--- config.mk ---
export PLATFORM = asap7
export DESIGN_NAME = hamming_codec_arbiter
export DESIGN_NICKNAME = d
export VERILOG_FILES = /design/src/rtl/hamming_codec_arbiter.sv
export SDC_FILE = /design/constraint.sdc
export NUM_CORES = 1
export LEC_CHECK = 0
export BUFFER_PORTS_ARGS = -buffer_cell BUFx4_ASAP7_75t_R
export CORE_MARGIN = 1
export CORE_UTILIZATION = 35
export CORNER = TC
export CTS_CLUSTER_DIAMETER = 20
export CTS_CLUSTER_SIZE = 10
export DETAILED_ROUTE_END_ITERATION = 10
export SYNTH_ARGS = -nofsm -noshare
export SYNTH_HDL_FRONTEND = slang
export SYNTH_SLANG_ARGS = --single-unit
--- constraint.sdc ---
# times in ps, capacitances in fF
create_clock -name clk -period 360 [get_ports clk]
set_clock_uncertainty 20 [all_clocks]
set_input_delay 0 -clock clk [delete_from_list [all_inputs] [get_ports clk]]
set_output_delay 0 -clock clk [all_outputs]
set_load 5 [all_outputs]
--- src/rtl/hamming_codec_arbiter.sv ---
// hamming_codec_arbiter: round-robin sharing of one SEC-DED codec between two requesters
// ports: req_valid/req_mode/req_data0/req_data1/req_ready = job intake (one-hot grant),
//        codec_data/codec_mode out, codec_result/codec_syndrome/codec_errors in = shared codec,
//        rsp_valid/rsp_ready/rsp_id/rsp_data/rsp_status = held response channel, busy = not idle
module hamming_codec_arbiter #(
  parameter int CODEC_LAT = 1
) (
  input  logic       clk,
  input  logic       rst,
  input  logic [1:0] req_valid,
  input  logic [1:0] req_mode,
  input  logic [7:0] req_data0,
  input  logic [7:0] req_data1,
  output logic [1:0] req_ready,
  output logic [7:0] codec_data,
  output logic       codec_mode,
  input  logic [7:0] codec_result,
  input  logic [3:0] codec_syndrome,
  input  logic [1:0] codec_errors,
  output logic       rsp_valid,
  input  logic       rsp_ready,
  output logic       rsp_id,
  output logic [7:0] rsp_data,
  output logic [7:0] rsp_status,
  output logic       busy
);
  typedef enum logic [1:0] {IDLE, WAIT, RESP} state_t;
  state_t state_q, state_d;
  logic last_q, last_d, mode_q, mode_d, id_q, id_d, hs, g;
  logic [2:0] cnt_q, cnt_d;
  logic [7:0] data_q, data_d, rdat_q, rdat_d, stat_q, stat_d, sel;
  always_comb begin
    // on a tie the requester that did not win last time is granted
    req_ready = (rst || state_q != IDLE) ? 2'b00 :
                (req_valid == 2'b11) ? (last_q ? 2'b01 : 2'b10) : req_valid;
    g = req_ready[1];
    hs = |(req_valid & req_ready);
    sel = g ? req_data1 : req_data0;
    state_d = state_q;
    last_d = last_q;
    mode_d = mode_q;
    id_d = id_q;
    cnt_d = cnt_q;
    data_d = data_q;
    rdat_d = rdat_q;
    stat_d = stat_q;
    case (state_q)
      IDLE: if (hs) begin
        state_d = WAIT;
        mode_d = req_mode[g];
        data_d = req_mode[g] ? sel : {4'h0, sel[3:0]};
        id_d = g;
        last_d = g;
        cnt_d = 3'(CODEC_LAT - 1);
      end
      WAIT: if (cnt_q == 3'd0) begin
        state_d = RESP;
        rdat_d = codec_result;
        stat_d = mode_q ? {2'b00, codec_syndrome, codec_errors} : 8'h00;
      end else cnt_d = cnt_q - 3'd1;
      RESP: state_d = rsp_ready ? IDLE : RESP;
      default: state_d = IDLE;
    endcase
  end
  always_ff @(posedge clk) begin
    if (rst) begin
      state_q <= IDLE;
      last_q <= 1'b1;
      mode_q <= 1'b0;
      id_q <= 1'b0;
      cnt_q <= 3'd0;
      data_q <= 8'h00;
      rdat_q <= 8'h00;
      stat_q <= 8'h00;
    end else begin
      state_q <= state_d;
      last_q <= last_d;
      mode_q <= mode_d;
      id_q <= id_d;
      cnt_q <= cnt_d;
      data_q <= data_d;
      rdat_q <= rdat_d;
      stat_q <= stat_d;
    end
  end
  assign codec_data = data_q;
  assign codec_mode = mode_q;
  assign rsp_valid = state_q == RESP;
  assign rsp_id = id_q;
  assign rsp_data = rdat_q;
  assign rsp_status = stat_q;
  assign busy = state_q != IDLE;
endmodule

--- asap7_excerpts/config.mk ---
# Some lines of asap7/config.mk
# The design's config.mk overrides what is set with ?=.
export DONT_USE_CELLS          = *x1p*_ASAP7* *xp*_ASAP7*
export DONT_USE_CELLS          += SDF* ICG*
export IO_PLACER_H             ?= M4
export IO_PLACER_V             ?= M5
export PLACE_DENSITY ?= 0.60
export MIN_ROUTING_LAYER       ?= M2
export MIN_CLK_ROUTING_LAYER   ?= M4
export MAX_ROUTING_LAYER       ?= M7
--- asap7_excerpts/tech.lef ---
# Some lines of asap7/lef/asap7_tech_1x_201209.lef
LAYER M2
  TYPE ROUTING ;
  DIRECTION HORIZONTAL ;
  WIDTH 0.018 ;
  PITCH 0.045 0.036 ;
END M2
LAYER M3
  TYPE ROUTING ;
  DIRECTION VERTICAL ;
  PITCH 0.036 ;
  WIDTH 0.018 ;
END M3
LAYER M4
  TYPE ROUTING ;
  DIRECTION HORIZONTAL ;
  PITCH 0.048 ;
  WIDTH 0.024 ;
END M4
LAYER M5
  TYPE ROUTING ;
  DIRECTION VERTICAL ;
  PITCH 0.048 ;
  WIDTH 0.024 ;
END M5
LAYER M6
  TYPE ROUTING ;
  DIRECTION HORIZONTAL ;
  PITCH 0.064 ;
  WIDTH 0.032 ;
END M6
LAYER M7
  TYPE ROUTING ;
  DIRECTION VERTICAL ;
  PITCH 0.064 ;
  WIDTH 0.032 ;
  TYPE ROUTING ;
  DIRECTION VERTICAL ;
END M7
# Some lines of asap7/lef/asap7sc7p5t_28_R_1x_220121a.lef
SITE asap7sc7p5t
  CLASS CORE ;
  SIZE 0.054 BY 0.270 ;
END asap7sc7p5t
--- asap7_excerpts/setRC.tcl ---
# Some lines of asap7/setRC.tcl
# kohm/um and fF/um, for estimates until the routed wires are extracted.
set_layer_rc -layer M2 -resistance 4.62311E-02 -capacitance 1.84542E-01
set_layer_rc -layer M3 -resistance 3.63251E-02 -capacitance 1.53955E-01
set_layer_rc -layer M4 -resistance 2.03083E-02 -capacitance 1.89434E-01
set_layer_rc -layer M5 -resistance 1.93005E-02 -capacitance 1.71593E-01
set_layer_rc -layer M6 -resistance 1.18619E-02 -capacitance 1.76146E-01
set_layer_rc -layer M7 -resistance 1.25311E-02 -capacitance 1.47030E-01
set_wire_rc -signal -resistance 3.23151E-02 -capacitance 1.73323E-01
set_wire_rc -clock -resistance 5.13971E-02 -capacitance 1.44549E-01
--- asap7_excerpts/cells.lib ---
/* Parts of the Liberty data used for synthesis and timing (excerpt, values as in the source). It
   holds, for a selection of cell families, the type with the most total area after synthesis of the
   first run. It also covers part of the worst setup path after layout of the first run. Some of
   that path's arcs have their delay table, with only the index points near the path's slews and
   loads. Of an arc's conditions, only those that set its delay on the path are kept. Units and
   nominal conditions, the same in each file, are given once. Other cells, attributes and tables are
   omitted. */
/* asap7/lib/NLDM/asap7sc7p5t_AO_RVT_TT_nldm_211120.lib.gz */
library (asap7sc7p5t_AO_RVT_TT_nldm_211120) {
  delay_model : table_lookup;
  capacitive_load_unit (1,ff);
  leakage_power_unit : "1pW";
  time_unit : "1ps";
  voltage_unit : "1V";
  input_threshold_pct_fall : 50;
  input_threshold_pct_rise : 50;
  nom_temperature : 25;
  nom_voltage : 0.7;
  output_threshold_pct_fall : 50;
  output_threshold_pct_rise : 50;
  slew_lower_threshold_pct_fall : 10;
  slew_lower_threshold_pct_rise : 10;
  slew_upper_threshold_pct_fall : 90;
  slew_upper_threshold_pct_rise : 90;
  operating_conditions (PVT_0P7V_25C) {
    process : 1;
    temperature : 25;
    voltage : 0.7;
  }
  lu_table_template (delay_template_7x7_x1) {
    variable_1 : input_net_transition;
    variable_2 : total_output_net_capacitance;
  }
  cell (AO211x2_ASAP7_75t_R) {
    area : 0.23328;
    pin (Y) {
      direction : output;
      function : "(A1 * A2) + (B) + (C)";
      timing () {
        related_pin : "B";
        timing_sense : positive_unate;
        timing_type : combinational;
        when : "(A1 * !A2 * !C)";
        cell_rise (delay_template_7x7_x1) {
          index_1 ("20, 40, 80, 160");
          index_2 ("5.76, 11.52");
          values ( \
            "37.909, 49.658", \
            "44.3515, 56.103", \
            "54.4791, 66.2751", \
            "68.8485, 80.8018" \
          );
        }
      }
    }
    pin (A1) {
      direction : input;
      capacitance : 0.904652;
    }
    pin (A2) {
      direction : input;
      capacitance : 0.85239;
    }
    pin (B) {
      direction : input;
      capacitance : 0.820134;
    }
    pin (C) {
      direction : input;
      capacitance : 0.859869;
    }
  }
  cell (AOI21x1_ASAP7_75t_R) {
    area : 0.11664;
    leakage_power () {
      value : 126.959;
    }
    pin (Y) {
      direction : output;
      function : "(!A1 * !B) + (!A2 * !B)";
    }
    pin (A1) {
      direction : input;
      capacitance : 1.11252;
    }
    pin (A2) {
      direction : input;
      capacitance : 0.963289;
    }
    pin (B) {
      direction : input;
      capacitance : 1.13437;
    }
  }
}
/* asap7/lib/NLDM/asap7sc7p5t_INVBUF_RVT_TT_nldm_220122.lib.gz */
library (asap7sc7p5t_INVBUF_RVT_TT_nldm_211120) {
  lu_table_template (delay_template_7x7_x1) {
    variable_1 : input_net_transition;
    variable_2 : total_output_net_capacitance;
  }
  cell (BUFx4_ASAP7_75t_R) {
    area : 0.10206;
    pin (Y) {
      direction : output;
      function : "A";
      timing () {
        related_pin : "A";
        timing_sense : positive_unate;
        timing_type : combinational;
        cell_fall (delay_template_7x7_x1) {
          index_1 ("20, 40, 80");
          index_2 ("2.88, 5.76");
          values ( \
            "31.4725, 35.1102", \
            "38.9116, 42.5448", \
            "50.9699, 54.8296" \
          );
        }
      }
    }
    pin (A) {
      direction : input;
      capacitance : 0.538751;
    }
  }
  cell (INVx1_ASAP7_75t_R) {
    area : 0.04374;
    leakage_power () {
      value : 51.1588;
    }
    pin (Y) {
      direction : output;
      function : "!A";
    }
    pin (A) {
      direction : input;
      capacitance : 0.619928;
    }
  }
  cell (INVx2_ASAP7_75t_R) {
    area : 0.05832;
    pin (Y) {
      direction : output;
      function : "!A";
      timing () {
        related_pin : "A";
        timing_sense : negative_unate;
        timing_type : combinational;
        cell_fall (delay_template_7x7_x1) {
          index_1 ("40, 80");
          index_2 ("2.88, 5.76, 11.52, 23.04");
          values ( \
            "17.2747, 24.2315, 34.7631, 53.3924", \
            "22.9061, 32.6405, 46.77, 67.9027" \
          );
        }
      }
    }
    pin (A) {
      direction : input;
      capacitance : 1.19281;
    }
  }
}
/* asap7/lib/NLDM/asap7sc7p5t_OA_RVT_TT_nldm_211120.lib.gz */
library (asap7sc7p5t_OA_RVT_TT_nldm_211120) {
  cell (OA31x2_ASAP7_75t_R) {
    area : 0.2187;
    leakage_power () {
      value : 191.122;
    }
    pin (Y) {
      direction : output;
      function : "(A1 * B1) + (A2 * B1) + (A3 * B1)";
    }
    pin (A1) {
      direction : input;
      capacitance : 0.881756;
    }
    pin (A2) {
      direction : input;
      capacitance : 0.886317;
    }
    pin (A3) {
      direction : input;
      capacitance : 1.06364;
    }
    pin (B1) {
      direction : input;
      capacitance : 0.5018;
    }
  }
}
/* asap7/lib/NLDM/asap7sc7p5t_SEQ_RVT_TT_nldm_220123.lib */
library (asap7sc7p5t_SEQ_RVT_TT_nldm_220123) {
  cell (DFFHQNx1_ASAP7_75t_R) {
    area : 0.2916;
    leakage_power () {
      value : 229.737;
    }
    pin (QN) {
      direction : output;
      function : "IQN";
    }
    pin (CLK) {
      direction : input;
      capacitance : 0.474736;
    }
    pin (D) {
      direction : input;
      capacitance : 0.558822;
    }
    ff (IQN,IQNN) {
      clocked_on : "CLK";
      next_state : "!D";
    }
  }
}
/* asap7/lib/NLDM/asap7sc7p5t_SIMPLE_RVT_TT_nldm_211120.lib.gz */
library (asap7sc7p5t_SIMPLE_RVT_TT_nldm_211120) {
  lu_table_template (delay_template_7x7_x1) {
    variable_1 : input_net_transition;
    variable_2 : total_output_net_capacitance;
  }
  cell (AND2x2_ASAP7_75t_R) {
    area : 0.08748;
    leakage_power () {
      value : 149.786;
    }
    pin (Y) {
      direction : output;
      function : "(A * B)";
    }
    pin (A) {
      direction : input;
      capacitance : 0.483326;
    }
    pin (B) {
      direction : input;
      capacitance : 0.526322;
    }
  }
  cell (NAND3x1_ASAP7_75t_R) {
    area : 0.16038;
    pin (Y) {
      direction : output;
      function : "(!A) + (!B) + (!C)";
      timing () {
        related_pin : "B";
        timing_sense : negative_unate;
        timing_type : combinational;
        cell_rise (delay_template_7x7_x1) {
          index_1 ("40, 80");
          index_2 ("1.44, 2.88, 5.76");
          values ( \
            "27.4735, 33.9196, 45.5237", \
            "37.5574, 46.3341, 60.4061" \
          );
        }
      }
    }
    pin (A) {
      direction : input;
      capacitance : 1.29358;
    }
    pin (B) {
      direction : input;
      capacitance : 1.26033;
    }
    pin (C) {
      direction : input;
      capacitance : 1.208;
    }
  }
}
### Word level (Yosys, flattened, before mapping)

Index checks and enable logic that the tools add are counted.

* order comparisons: 1
* add/subtract/negate cells: 1
* muxes and demuxes: 15
* reductions and logical operators: 10
* eq/ne operators: 6
* bitwise gates (word level): 1

Operators with widths (number)
* $mux 8: 2
* $mux 2: 6
* $mux 3: 2
* $mux 6: 1
* $ne 2x2->1 const B: 3
* $pmux 2 s3: 1
* $pmux 3 s2: 1
* $reduce_and 2->1: 3
* $eq 2x2->1 const B: 2
* $reduce_bool 2->1: 2
* $logic_not 3->1: 1
* $reduce_and 3->1: 1
* $sub 3x1->3 const B: 1
* $and 2x2->2: 1
* $eq 2x1->1 const B: 1
* $logic_not 2->1: 1
* $lt 1x2->1 const B: 1
* $mux 1: 2
* $reduce_or 2->1: 1
* $logic_or 1x1->1: 1

* word-level logic and storage cells: 42
* register bits: 32
* output and inout bits: 30
* input bits: 37

### Depth between registers and ports, before layout

Gate-level depths: netlist of the first run.

* depth in word-level cells: 7
* mapped depth: 7
* mapped depth without buffers: 5

### Worst setup path before layout of the first run

OpenSTA, ideal clock, no wires.

* path kind: flip-flop to flip-flop
* from: register state_q[1]
* to: register data_q[3], in the netlist codec_data[3]
* setup slack: 115.3 ps
* clock period less this slack: 244.7 ps
* path buffers: 2
* required time: 320.0 ps
* stages on the path, launching flop included: 7
* setup time: 20.0 ps
* data arrival time: 204.7 ps
* cells stage by stage: DFFHQNx1 > BUFx6f > NAND2x2 > OR3x1 > BUFx3 > AOI21x1 > OA31x2

* word-level cells in the longest chain between the ends: 6
* elaborated cells on any way between the ends: 9
* classes of those cells: 3 x mux; 1 x bitwise; 5 x reduce/logical

Ends and longest elaborated chain
* start: declaration: line 28 `state_t state_q, state_d;`
* start signal: assignment: line 76 `state_q <= state_d;`
* $reduce_bool 2->1 *
* via busy: line 25 `output logic busy`
* $logic_or 1x1->1 *: line 34 `req_ready = (rst || state_q != IDLE) ? 2'b00 :`
* $mux 2 *: line 34
* $and 2x2->2: line 37 `hs = |(req_valid & req_ready);`
* $reduce_or 2->1: line 37
* $reduce_and 2->1 (no source line)
* end signal: assignment: line 81 `data_q <= data_d;`
* end: declaration: line 31 `logic [7:0] data_q, data_d, rdat_q, rdat_d, stat_q, stat_d, sel;`

Mark *: on every way through the listed nets, which the timed path passes. The rest lies on a longest branch.
A chain may end at the register's enable or synchronous reset.

### Final worst setup path of the first run

* from: register state_q[1]
* to: output req_ready[1]

* word-level cells in the longest chain between the ends: 3

Ends and longest elaborated chain
* $reduce_bool 2->1: line 34
* $logic_or 1x1->1: line 34
* $mux 2: line 34
* end: declaration: line 14 `output logic [1:0] req_ready,`

Every way passes these cells.

### The excerpt's cells in the synthesized netlist of the first run

Instances and area
* DFFHQNx1: number 30, area 8.748 µm²
* OA31x2: number 9, area 1.968 µm²
* AND2x2: number 18, area 1.575 µm²
* AOI21x1: number 12, area 1.400 µm²
* INVx1: number 31, area 1.356 µm²
* AO211x2: number 1, area 0.233 µm²
* NAND3x1: number 1, area 0.160 µm²
* INVx2: number 1, area 0.058 µm²
* types not in the excerpt (17): number 74, area 7.188 µm²
* total: number 177, area 22.686 µm²

### Worst setup path after layout of the first run, arc by arc

With extracted wires. A load is pins plus wire; the timer also models wire resistance, so a delay can differ from the table's value at that load.

* path kind: flip-flop to output port
* launch clock arrival: 51.2 ps

Arc by arc
* DFFHQNx1: arc CLK -> QN, edge in and out rise -> fall, wire delay to the input 0.0 ps, input slew 33.2 ps, fanout 9, load 9.18 fF, cell delay 91.8 ps
* NAND3x1: arc B -> Y, edge in and out fall -> rise, wire delay to the input 1.3 ps, input slew 79.2 ps, fanout 2, load 1.97 fF, cell delay 40.5 ps
* AO211x2: arc B -> Y, edge in and out rise -> rise, wire delay to the input 0.1 ps, input slew 41.3 ps, fanout 11, load 8.85 fF, cell delay 49.8 ps
* INVx2: arc A -> Y, edge in and out rise -> fall, wire delay to the input 1.8 ps, input slew 47.9 ps, fanout 10, load 6.63 fF, cell delay 27.1 ps
* BUFx4: arc A -> Y, edge in and out fall -> fall, wire delay to the input 1.0 ps, input slew 33.7 ps, fanout 1, load 5.24 fF, cell delay 39.2 ps

* data arrival time: 304.4 ps
* required time: 340.0 ps
* setup slack: 35.6 ps

==> reports/results.ini, run 1 <==
[status]
status=complete, no violations

[timing]
setup_viol=0
relSlewSlack_pct=62.8
tns_ps=0
period_needed_ps=324
fin_ws_ps=35.6
final_hold_viol_count=0
min_period_over_period_pct=90.1
tightest_slew_ps=119
drv_slew=0
fmax_mhz=3080
rsz0062_at_grt=no

[detailed_routing]
routed_wl_um=520
wl_m4_um=66
avgViaCountPerCell=5.34
avgRoutedWirePerCell_um=1.34
drt-m2-wl_um=182
ant_nets=0
drc_errors=0
dr.pass1.iters=2
detail_route.iter0.violations=33
wl_m3_um=245
vias=2068

[setup_path]
crit_type=reg -> out
end_kind=output pin
rr_startpoint=state_q[1]
cp.arrival_ps=304
critical_path_peak_fanout=11
reg2regPathDepth=7
cp-startpoint=state_q[1]
rr_endpoint=codec_data[7]
worstPathRequired_ps=340
r2r_slack_ps=42
cp-start-kind=register

[floorplanning]
die_w_um=10.1
io_pins=67
die_y_um=10.1
core_um2=62.6
start_util_pct=36.3
rows=29
die_area_um2=101

[grt]
track_usage_pct=6.80
grt_overflow=0
grt_max_degree=23
grt_pass1_wl_um=889
grt_pass1_vias=2180

[layout]
area_delta_synth_final_pct=65.8
diodes=0
final_layout_size_suffix_gt1_share_pct=64.1
nets=365
final_cells=387
final_area_um2=37.6

[cts]
cts_tree=built
clock_latency_ps=51
clk_pin_slew_ps=33
clock-root-buffer=BUFx2
clk_path_buf_depth=2
clock-sinks=30
htreeDepth=2
cts_buffers=5

[pwr]
peakVddDrop_v=0.00232
cellPowerDensity_nw_per_um2=7630
cellLeakagePower_uw=0.0372
power.total_uw=287

[logic_synthesis]
syn_inst=177
yosys-top-cells-area=DFFHQNx1 (39%), OA31x2 (8.7%), AND2x2 (6.9%)
synth_ff_type=DFFHQNx1
synth.most_common_cell=INVx1
yosys-top-cells-count=INVx1 (31), DFFHQNx1 (30), AND2x2 (18)
synth.top_cell.area_share_pct=38.6
avgSynthCellArea_um2=0.128
yosys_warnings=1
synth-seq-area-share_pct=38.6
syn_area_um2=22.7
yosysTopAreaCell=DFFHQNx1
ys_ff_latch=30
ys_async_sr_fraction_pct=0
synth_cell_type_count=25

[hold_path]
worst_hold_path.endpoint=rsp_id
hp-class=in -> reg
min_from=req_valid[0]
hold_depth=4

[placed_design]
post-place-ws_ps=70.5
port_buffers=64
place_inst=290
dpl_cell_area_um2=30.0
hpwlAfterDp_um=331
routabilityCongestion=0.517

[run]
drv_cap=0

[state kept, by name, summed over array words and instances (netlist names)]
name / flops
rsp_status: 6
state_q: 2
cnt_q: 3
last_q: 1
rsp_data: 8
codec_mode: 1
rsp_id: 1
codec_data: 8
[area by class of cell]
cell class	count	area (µm²)
inverters	32	1.41
clock buffers	8	1.12
fillers	344	25.0
tie cells	2	0.0875
repair buffers	155	13.2
flip-flops and latches	30	8.75
well taps	58	1.69
multi-input cells	102	11.4
[worst max-delay path, cell delays in order (launching register included)]
cell	delay, ps
DFFHQNx1	92
NAND3x1	41
AO211x2	50
INVx2	27
BUFx4	39
[placed cells by master (no fill, tap or decap), types with 2 or more instances in the layout]
| master | count |
|---|---|
| OA211x2 | 8 |
| OA31x2 | 9 |
| AND2x2 | 18 |
| NOR2x1 | 3 |
| DFFHQNx1 | 30 |
| NAND2x2 | 2 |
| OR3x1 | 4 |
| TIELOx1 | 2 |
| BUFx3 | 2 |
| AOI21x1 | 12 |
| AO21x1 | 11 |
| INVx1 | 31 |
| BUFx2 | 94 |
| NAND2x1 | 4 |
| OA21x2 | 8 |
| BUFx4 | 64 |
| AND3x1 | 16 |
[logic make-up after synthesis]
logic type / after synthesis / synth area share, %
AOI/OAI and AO/OA: 51 / 29.1
buffers and inverters: 44 / 11.2
DFF: 30 / 38.6
other: 1 / 0.193
and+or+nand+nor: 51 / 21.0
[worst max path at each step]
| stage | to | cells past startpoint |
|---|---|---|
| CTS | req_ready[1] | 4 |
| floorplan | codec_data[3] | 6 |
| detailed placement | rsp_status[3] | 4 |
| finish | req_ready[1] | 4 |
| global route | req_ready[1] | 4 |
| global placement | rsp_status[4] | 4 |
[layer usage]
layer	up-vias	GRT usage [%]	part of all wire [%]
M3	104	13.9	47
M5	0	2.64	5.0
M2	1051	12.4	35
M4	30	4.29	13
M1	883	-	-
M7	-	0	0
M6	0	0	0
[per-stage QoR]
step           hold WS (ps)  utilization, %
2_1_floorplan         -7.20               -
3_3_place_gp           15.5            47.9
3_5_place_dp           16.0            47.9
4_1_cts               0.137            60.0
5_1_grt               0.194            60.1
6_report               3.68            60.1
[power breakdown]
| group | switching (µW) | internal [µW] | total, µW | leakage [µW] |
|---|---|---|---|---|
| Sequential | 4.16 | 106 | 110 | 0.00668 |
| Combinational | 35.8 | 45.4 | 81.2 | 0.0290 |
| Clock | 37.2 | 58.2 | 95.5 | 0.00150 |
[repair_timing]
action,in CTS,in global routing
resized for setup,0,0
setup buffers,0,0
endpoints found under the setup margin,0,0
endpoints found under the hold margin,27,1
hold buffers,88,1
No activity file was read; power rests on OpenSTA's default activity.
==> run 2, diff against run 1 <==
==> constraint.sdc (replaced) <==
# times in ps, capacitances in fF
create_clock -name clk -period 260 [get_ports clk]
set_clock_uncertainty 20 [all_clocks]
set_input_delay 26 -clock clk [delete_from_list [all_inputs] [get_ports clk]]
set_output_delay 26 -clock clk [all_outputs]
set_load 5 [all_outputs]
==> reports/results.ini, run 2 (same netlist as run 1, synthesis figures left out) <==
[floorplanning]
io_pins=67
die_area_um2=101
core_um2=62.6
die_w_um=10.1
rows=29
start_util_pct=36.3
die_y_um=10.1

[timing]
tns_ps=0
fmax_mhz=3850
rsz0062_at_grt=yes
tightest_slew_ps=57.2
final_hold_viol_count=0
period_needed_ps=260
drv_slew=0
setup_viol=0
min_period_over_period_pct=100
fin_ws_ps=0.0895
relSlewSlack_pct=82.1

[setup_path]
worstPathRequired_ps=214
reg2regPathDepth=6
worstPathCellList=NAND3x1, AO211x2, INVx3, BUFx6f
path_buf_inv=2
crit_type=reg -> out
slowest_stage=DFFHQNx2
cp-start-kind=register
r2r_slack_ps=2
max_stage_delay_ps=72
cp_top_family=flip-flops
critical_path_peak_fanout=2
end_kind=output pin
cp-startpoint=state_q[1]
rr_endpoint=codec_data[6]
cp.arrival_ps=214
rr_startpoint=state_q[1]

[status]
status=complete, no violations

[layout]
area_delta_synth_final_pct=58.9
final_cell_mix=BUFx4 (61), BUFx2 (41), INVx1 (30)
nets=329
diodes=0
fin_util_pct=57.6
final_layout_size_suffix_gt1_share_pct=61.8
layout_commonest_cell=BUFx4
final_area_um2=36.1
fill_cells=328

[pwr]
peakVddDrop_v=0.00437
cellLeakagePower_uw=0.0371
power.total_uw=392
cellPowerDensity_nw_per_um2=10900

[grt]
grt_max_degree=23
grt_pass1_wl_um=814
track_usage_pct=6.31
grt_overflow=0
grt_pass1_vias=1975

[run]
drv_cap=0

[detailed_routing]
avgRoutedWirePerCell_um=1.41
routed_wl_um=495
vias=1923
wl_m3_um=217
highest_layer=M5
ant_nets=0
drc_errors=0
avgViaCountPerCell=5.48
detail_route.iter0.violations=26
drt-m2-wl_um=187
dr.pass1.iters=3
wl_m4_um=61

[cts]
clock-sinks=30
cts_buffers=5
htreeDepth=2
cts_tree=built
clk_path_buf_depth=2
clock_latency_ps=52
clk_pin_slew_ps=33
clock-root-buffer=BUFx2

[placed_design]
post-place-ws_ps=-0.798
port_buffers=64
dpl_cell_area_um2=30.9
routabilityCongestion=0.518
hpwlAfterDp_um=349

[hold_path]
hold_depth=3
worst_hold_path.endpoint=codec_data[0]
hp-class=in -> reg
min_from=req_data0[0]

-- run 2: repair_timing --
| item | in CTS | in global routing |
|---|---|---|
| pin swaps | 1 | 4 |
| endpoints found under the setup margin | 11 | 17 |
| hold buffers | 31 | 5 |
| endpoints found under the hold margin | 23 | 3 |
| setup buffers | 8 | 1 |
| resized for setup | 21 | 3 |
-- run 2: metal layers --
layer / global-route usage [%] / up-vias
M7: 0 / -
M6: 0 / 0
M5: 3.19 / 0
M4: 3.92 / 31
M3: 11.7 / 108
M2: 12.3 / 973
M1: - / 811
-- run 2: per-stage QoR --
stage | hold slack, ps | instances
floorplan | 18.8 | 178
global placement | 42.6 | 299
detailed placement | 41.8 | 299
CTS | 0.512 | 346
global route | 0.222 | 351
finish | 3.31 | 351
-- run 2: cell type report --
| cell class | instances | area, µm² | share of cell area, % |
|---|---|---|---|
| Tie cell | 2 | 0.0875 | 0.243 |
| Inverter | 32 | 1.50 | 4.16 |
| Multi-Input combinational cell | 102 | 11.6 | 32.2 |
| Tap cell | 58 | 1.69 | 4.69 |
| Clock buffer | 8 | 1.12 | 3.11 |
| Sequential cell | 30 | 8.78 | 24.3 |
| Timing Repair Buffer | 119 | 11.3 | 31.3 |
-- run 2: tightest hold or removal path, delay by kind of cell --
kind	cells	cell delay, ps
buffers and inverters	1	22
AO/OA/AOI/OAI	1	23
AND/OR/NAND/NOR	1	20
-- run 2: worst max-delay path by stage --
stage / end / slack (ps) / cells after the start
after floorplan: codec_data[3] / 15 / 6
after global placement: codec_data[4] / 4 / 5
after detailed placement: codec_data[4] / -0.8 / 5
after CTS: req_ready[1] / -3 / 4
after global routing: req_ready[1] / -7 / 4
final: req_ready[1] / 0.09 / 4
-- run 2: power breakdown --
part / total, µW / internal (µW) / leakage, µW / switching [µW]
Combinational: 109 / 59.6 / 0.0288 / 49.2
Clock: 131 / 80.6 / 0.00150 / 50.8
Sequential: 152 / 147 / 0.00679 / 4.87
Total: 392 / 287 / 0.0371 / 105
==> run 3, diff against run 2 <==
==> constraint.sdc (replaced) <==
# times in ps, capacitances in fF
create_clock -name clk -period 260 [get_ports clk]
set_clock_uncertainty 20 [all_clocks]
set_input_delay 39 -clock clk [delete_from_list [all_inputs] [get_ports clk]]
set_output_delay 39 -clock clk [all_outputs]
set_load 5 [all_outputs]
==> reports/results.ini, run 3 (same netlist as run 1, synthesis figures left out) <==
[layout]
nets=314
area_delta_synth_final_pct=53.7
diodes=0
final_cell_mix=BUFx4 (60), INVx1 (30), DFFHQNx1 (29)
final_cells=336
layout_commonest_cell=BUFx4
fill_cells=320
final_layout_size_suffix_gt1_share_pct=59.7

[timing]
min_period_over_period_pct=104
period_needed_ps=271
relSlewSlack_pct=81.9
fmax_mhz=3690
rsz0062_at_grt=yes
setup_viol=15
final_hold_viol_count=0
fin_ws_ps=-11.2
drv_slew=0
tightest_slew_ps=57.9
tns_ps=-125

[detailed_routing]
avgViaCountPerCell=5.57
routed_wl_um=496
drc_errors=0
dr.pass1.iters=2
ant_nets=0
detail_route.iter0.violations=23
vias=1871
avgRoutedWirePerCell_um=1.48

[floorplanning]
core_um2=62.6
die_y_um=10.1
die_w_um=10.1
die_area_um2=101
io_pins=67
start_util_pct=36.3
rows=29

[hold_path]
hold_depth=3
hp-class=in -> reg

[setup_path]
cp-start-kind=register
worstPathRequired_ps=279
path_depth=7
crit_type=reg -> reg
worstPathCellList=BUFx3, BUFx6f, NAND2x2, OR3x1, BUFx10, AOI21x1, OA31x2
end_kind=register
slowest_stage=DFFHQNx1
cp.arrival_ps=291
cp_top_family=buffers and inverters
path_buf_inv=3
r2r_slack_ps=-11
critical_path_peak_fanout=11
reg2regPathDepth=7
max_stage_delay_ps=70

[grt]
grt_overflow=0
grt_pass1_vias=1806
grt_pass1_wl_um=779
track_usage_pct=6.03
grt_max_degree=23

[status]
violations=negative setup slack
status=complete, but fails checks

[run]
drv_cap=0

[cts]
clock_latency_ps=52
cts_tree=built
clock-root-buffer=BUFx2
clk_path_buf_depth=2
clock-sinks=30
cts_buffers=5
htreeDepth=2
clk_pin_slew_ps=32

[pwr]
peakVddDrop_v=0.00198
p_seq_share_pct=44.3
swShare_pct=30.8
cellPowerDensity_nw_per_um2=9800
power.internal_uw=236
power.total_uw=342
power.share.clock_pct=23.7
cellLeakagePower_uw=0.0365
p_switching_uw=105
combPwrFrac_pct=31.9

[placed_design]
port_buffers=64
hpwlAfterDp_um=348
place_inst=302
routabilityCongestion=0.522
post-place-ws_ps=-3.76

## run 3: area by class of cell
type | count | area (µm²) | share of cell area (%)
Tie cell | 2 | 0.0875 | 0.251
Tap cell | 58 | 1.69 | 4.85
Clock inverter | 2 | 0.146 | 0.418
Sequential cell | 30 | 8.76 | 25.1
Timing Repair Buffer | 104 | 10.5 | 30.2
Inverter | 32 | 1.44 | 4.14
Multi-Input combinational cell | 102 | 11.7 | 33.6
Clock buffer | 6 | 0.481 | 1.38
## run 3: power groups by stage
stage	registers [µW]	logic, µW	clock network, µW
5_1_grt	152	114	86.2
6_report	152	109	81.1
2_1_floorplan	157	59.4	0
3_3_place_gp	158	94.7	0
4_1_cts	151	103	82.9
3_5_place_dp	158	94.7	0
## run 3: worst register-to-register path: cells and delay by family (launching register included)
kind,cells,stage delay [ps]
flip-flops,1,70
AND/OR/NAND/NOR,2,48
AO/OA/AOI/OAI,2,46
buffers and inverters,3,75
## run 3: layer usage
layer	vias up	track usage [%]	share of wire, %	routed length [µm]
M1	781	-	-	-
M2	958	13.0	41	201
M3	99	10.2	42	210
M4	33	4.00	12	59
M5	0	2.60	5.0	25
M6	0	0	0	0
M7	-	0	0	0
## run 3: worst paths after layout
path                                        start            end
worst max-delay path                   state_q[0]     codec_mode
worst min-delay path            codec_syndrome[3]  rsp_status[5]
worst max register to register         state_q[0]     codec_mode
worst min register to register             rsp_id         rsp_id
## run 3: what timing repair did
action | in CTS | in global routing
setup buffers | 8 | 6
gates cloned | 0 | 1
pin swaps | 12 | 10
resized for setup | 16 | 9
endpoints found under the setup margin | 7 | 22
endpoints found under the hold margin | 1 | 8
hold buffers | 3 | 8
## run 3: stage by stage
step | hold WS, ps | instance area (µm²) | util (%)
after floorplan | 31.8 | 22.7 | -
after global placement | 42.3 | 31.2 | 49.9
after detailed placement | 42.3 | 31.2 | 49.9
after CTS | 0.178 | 33.4 | 53.3
after global routing | 3.14 | 34.9 | 55.7
final | 7.37 | 34.9 | 55.7
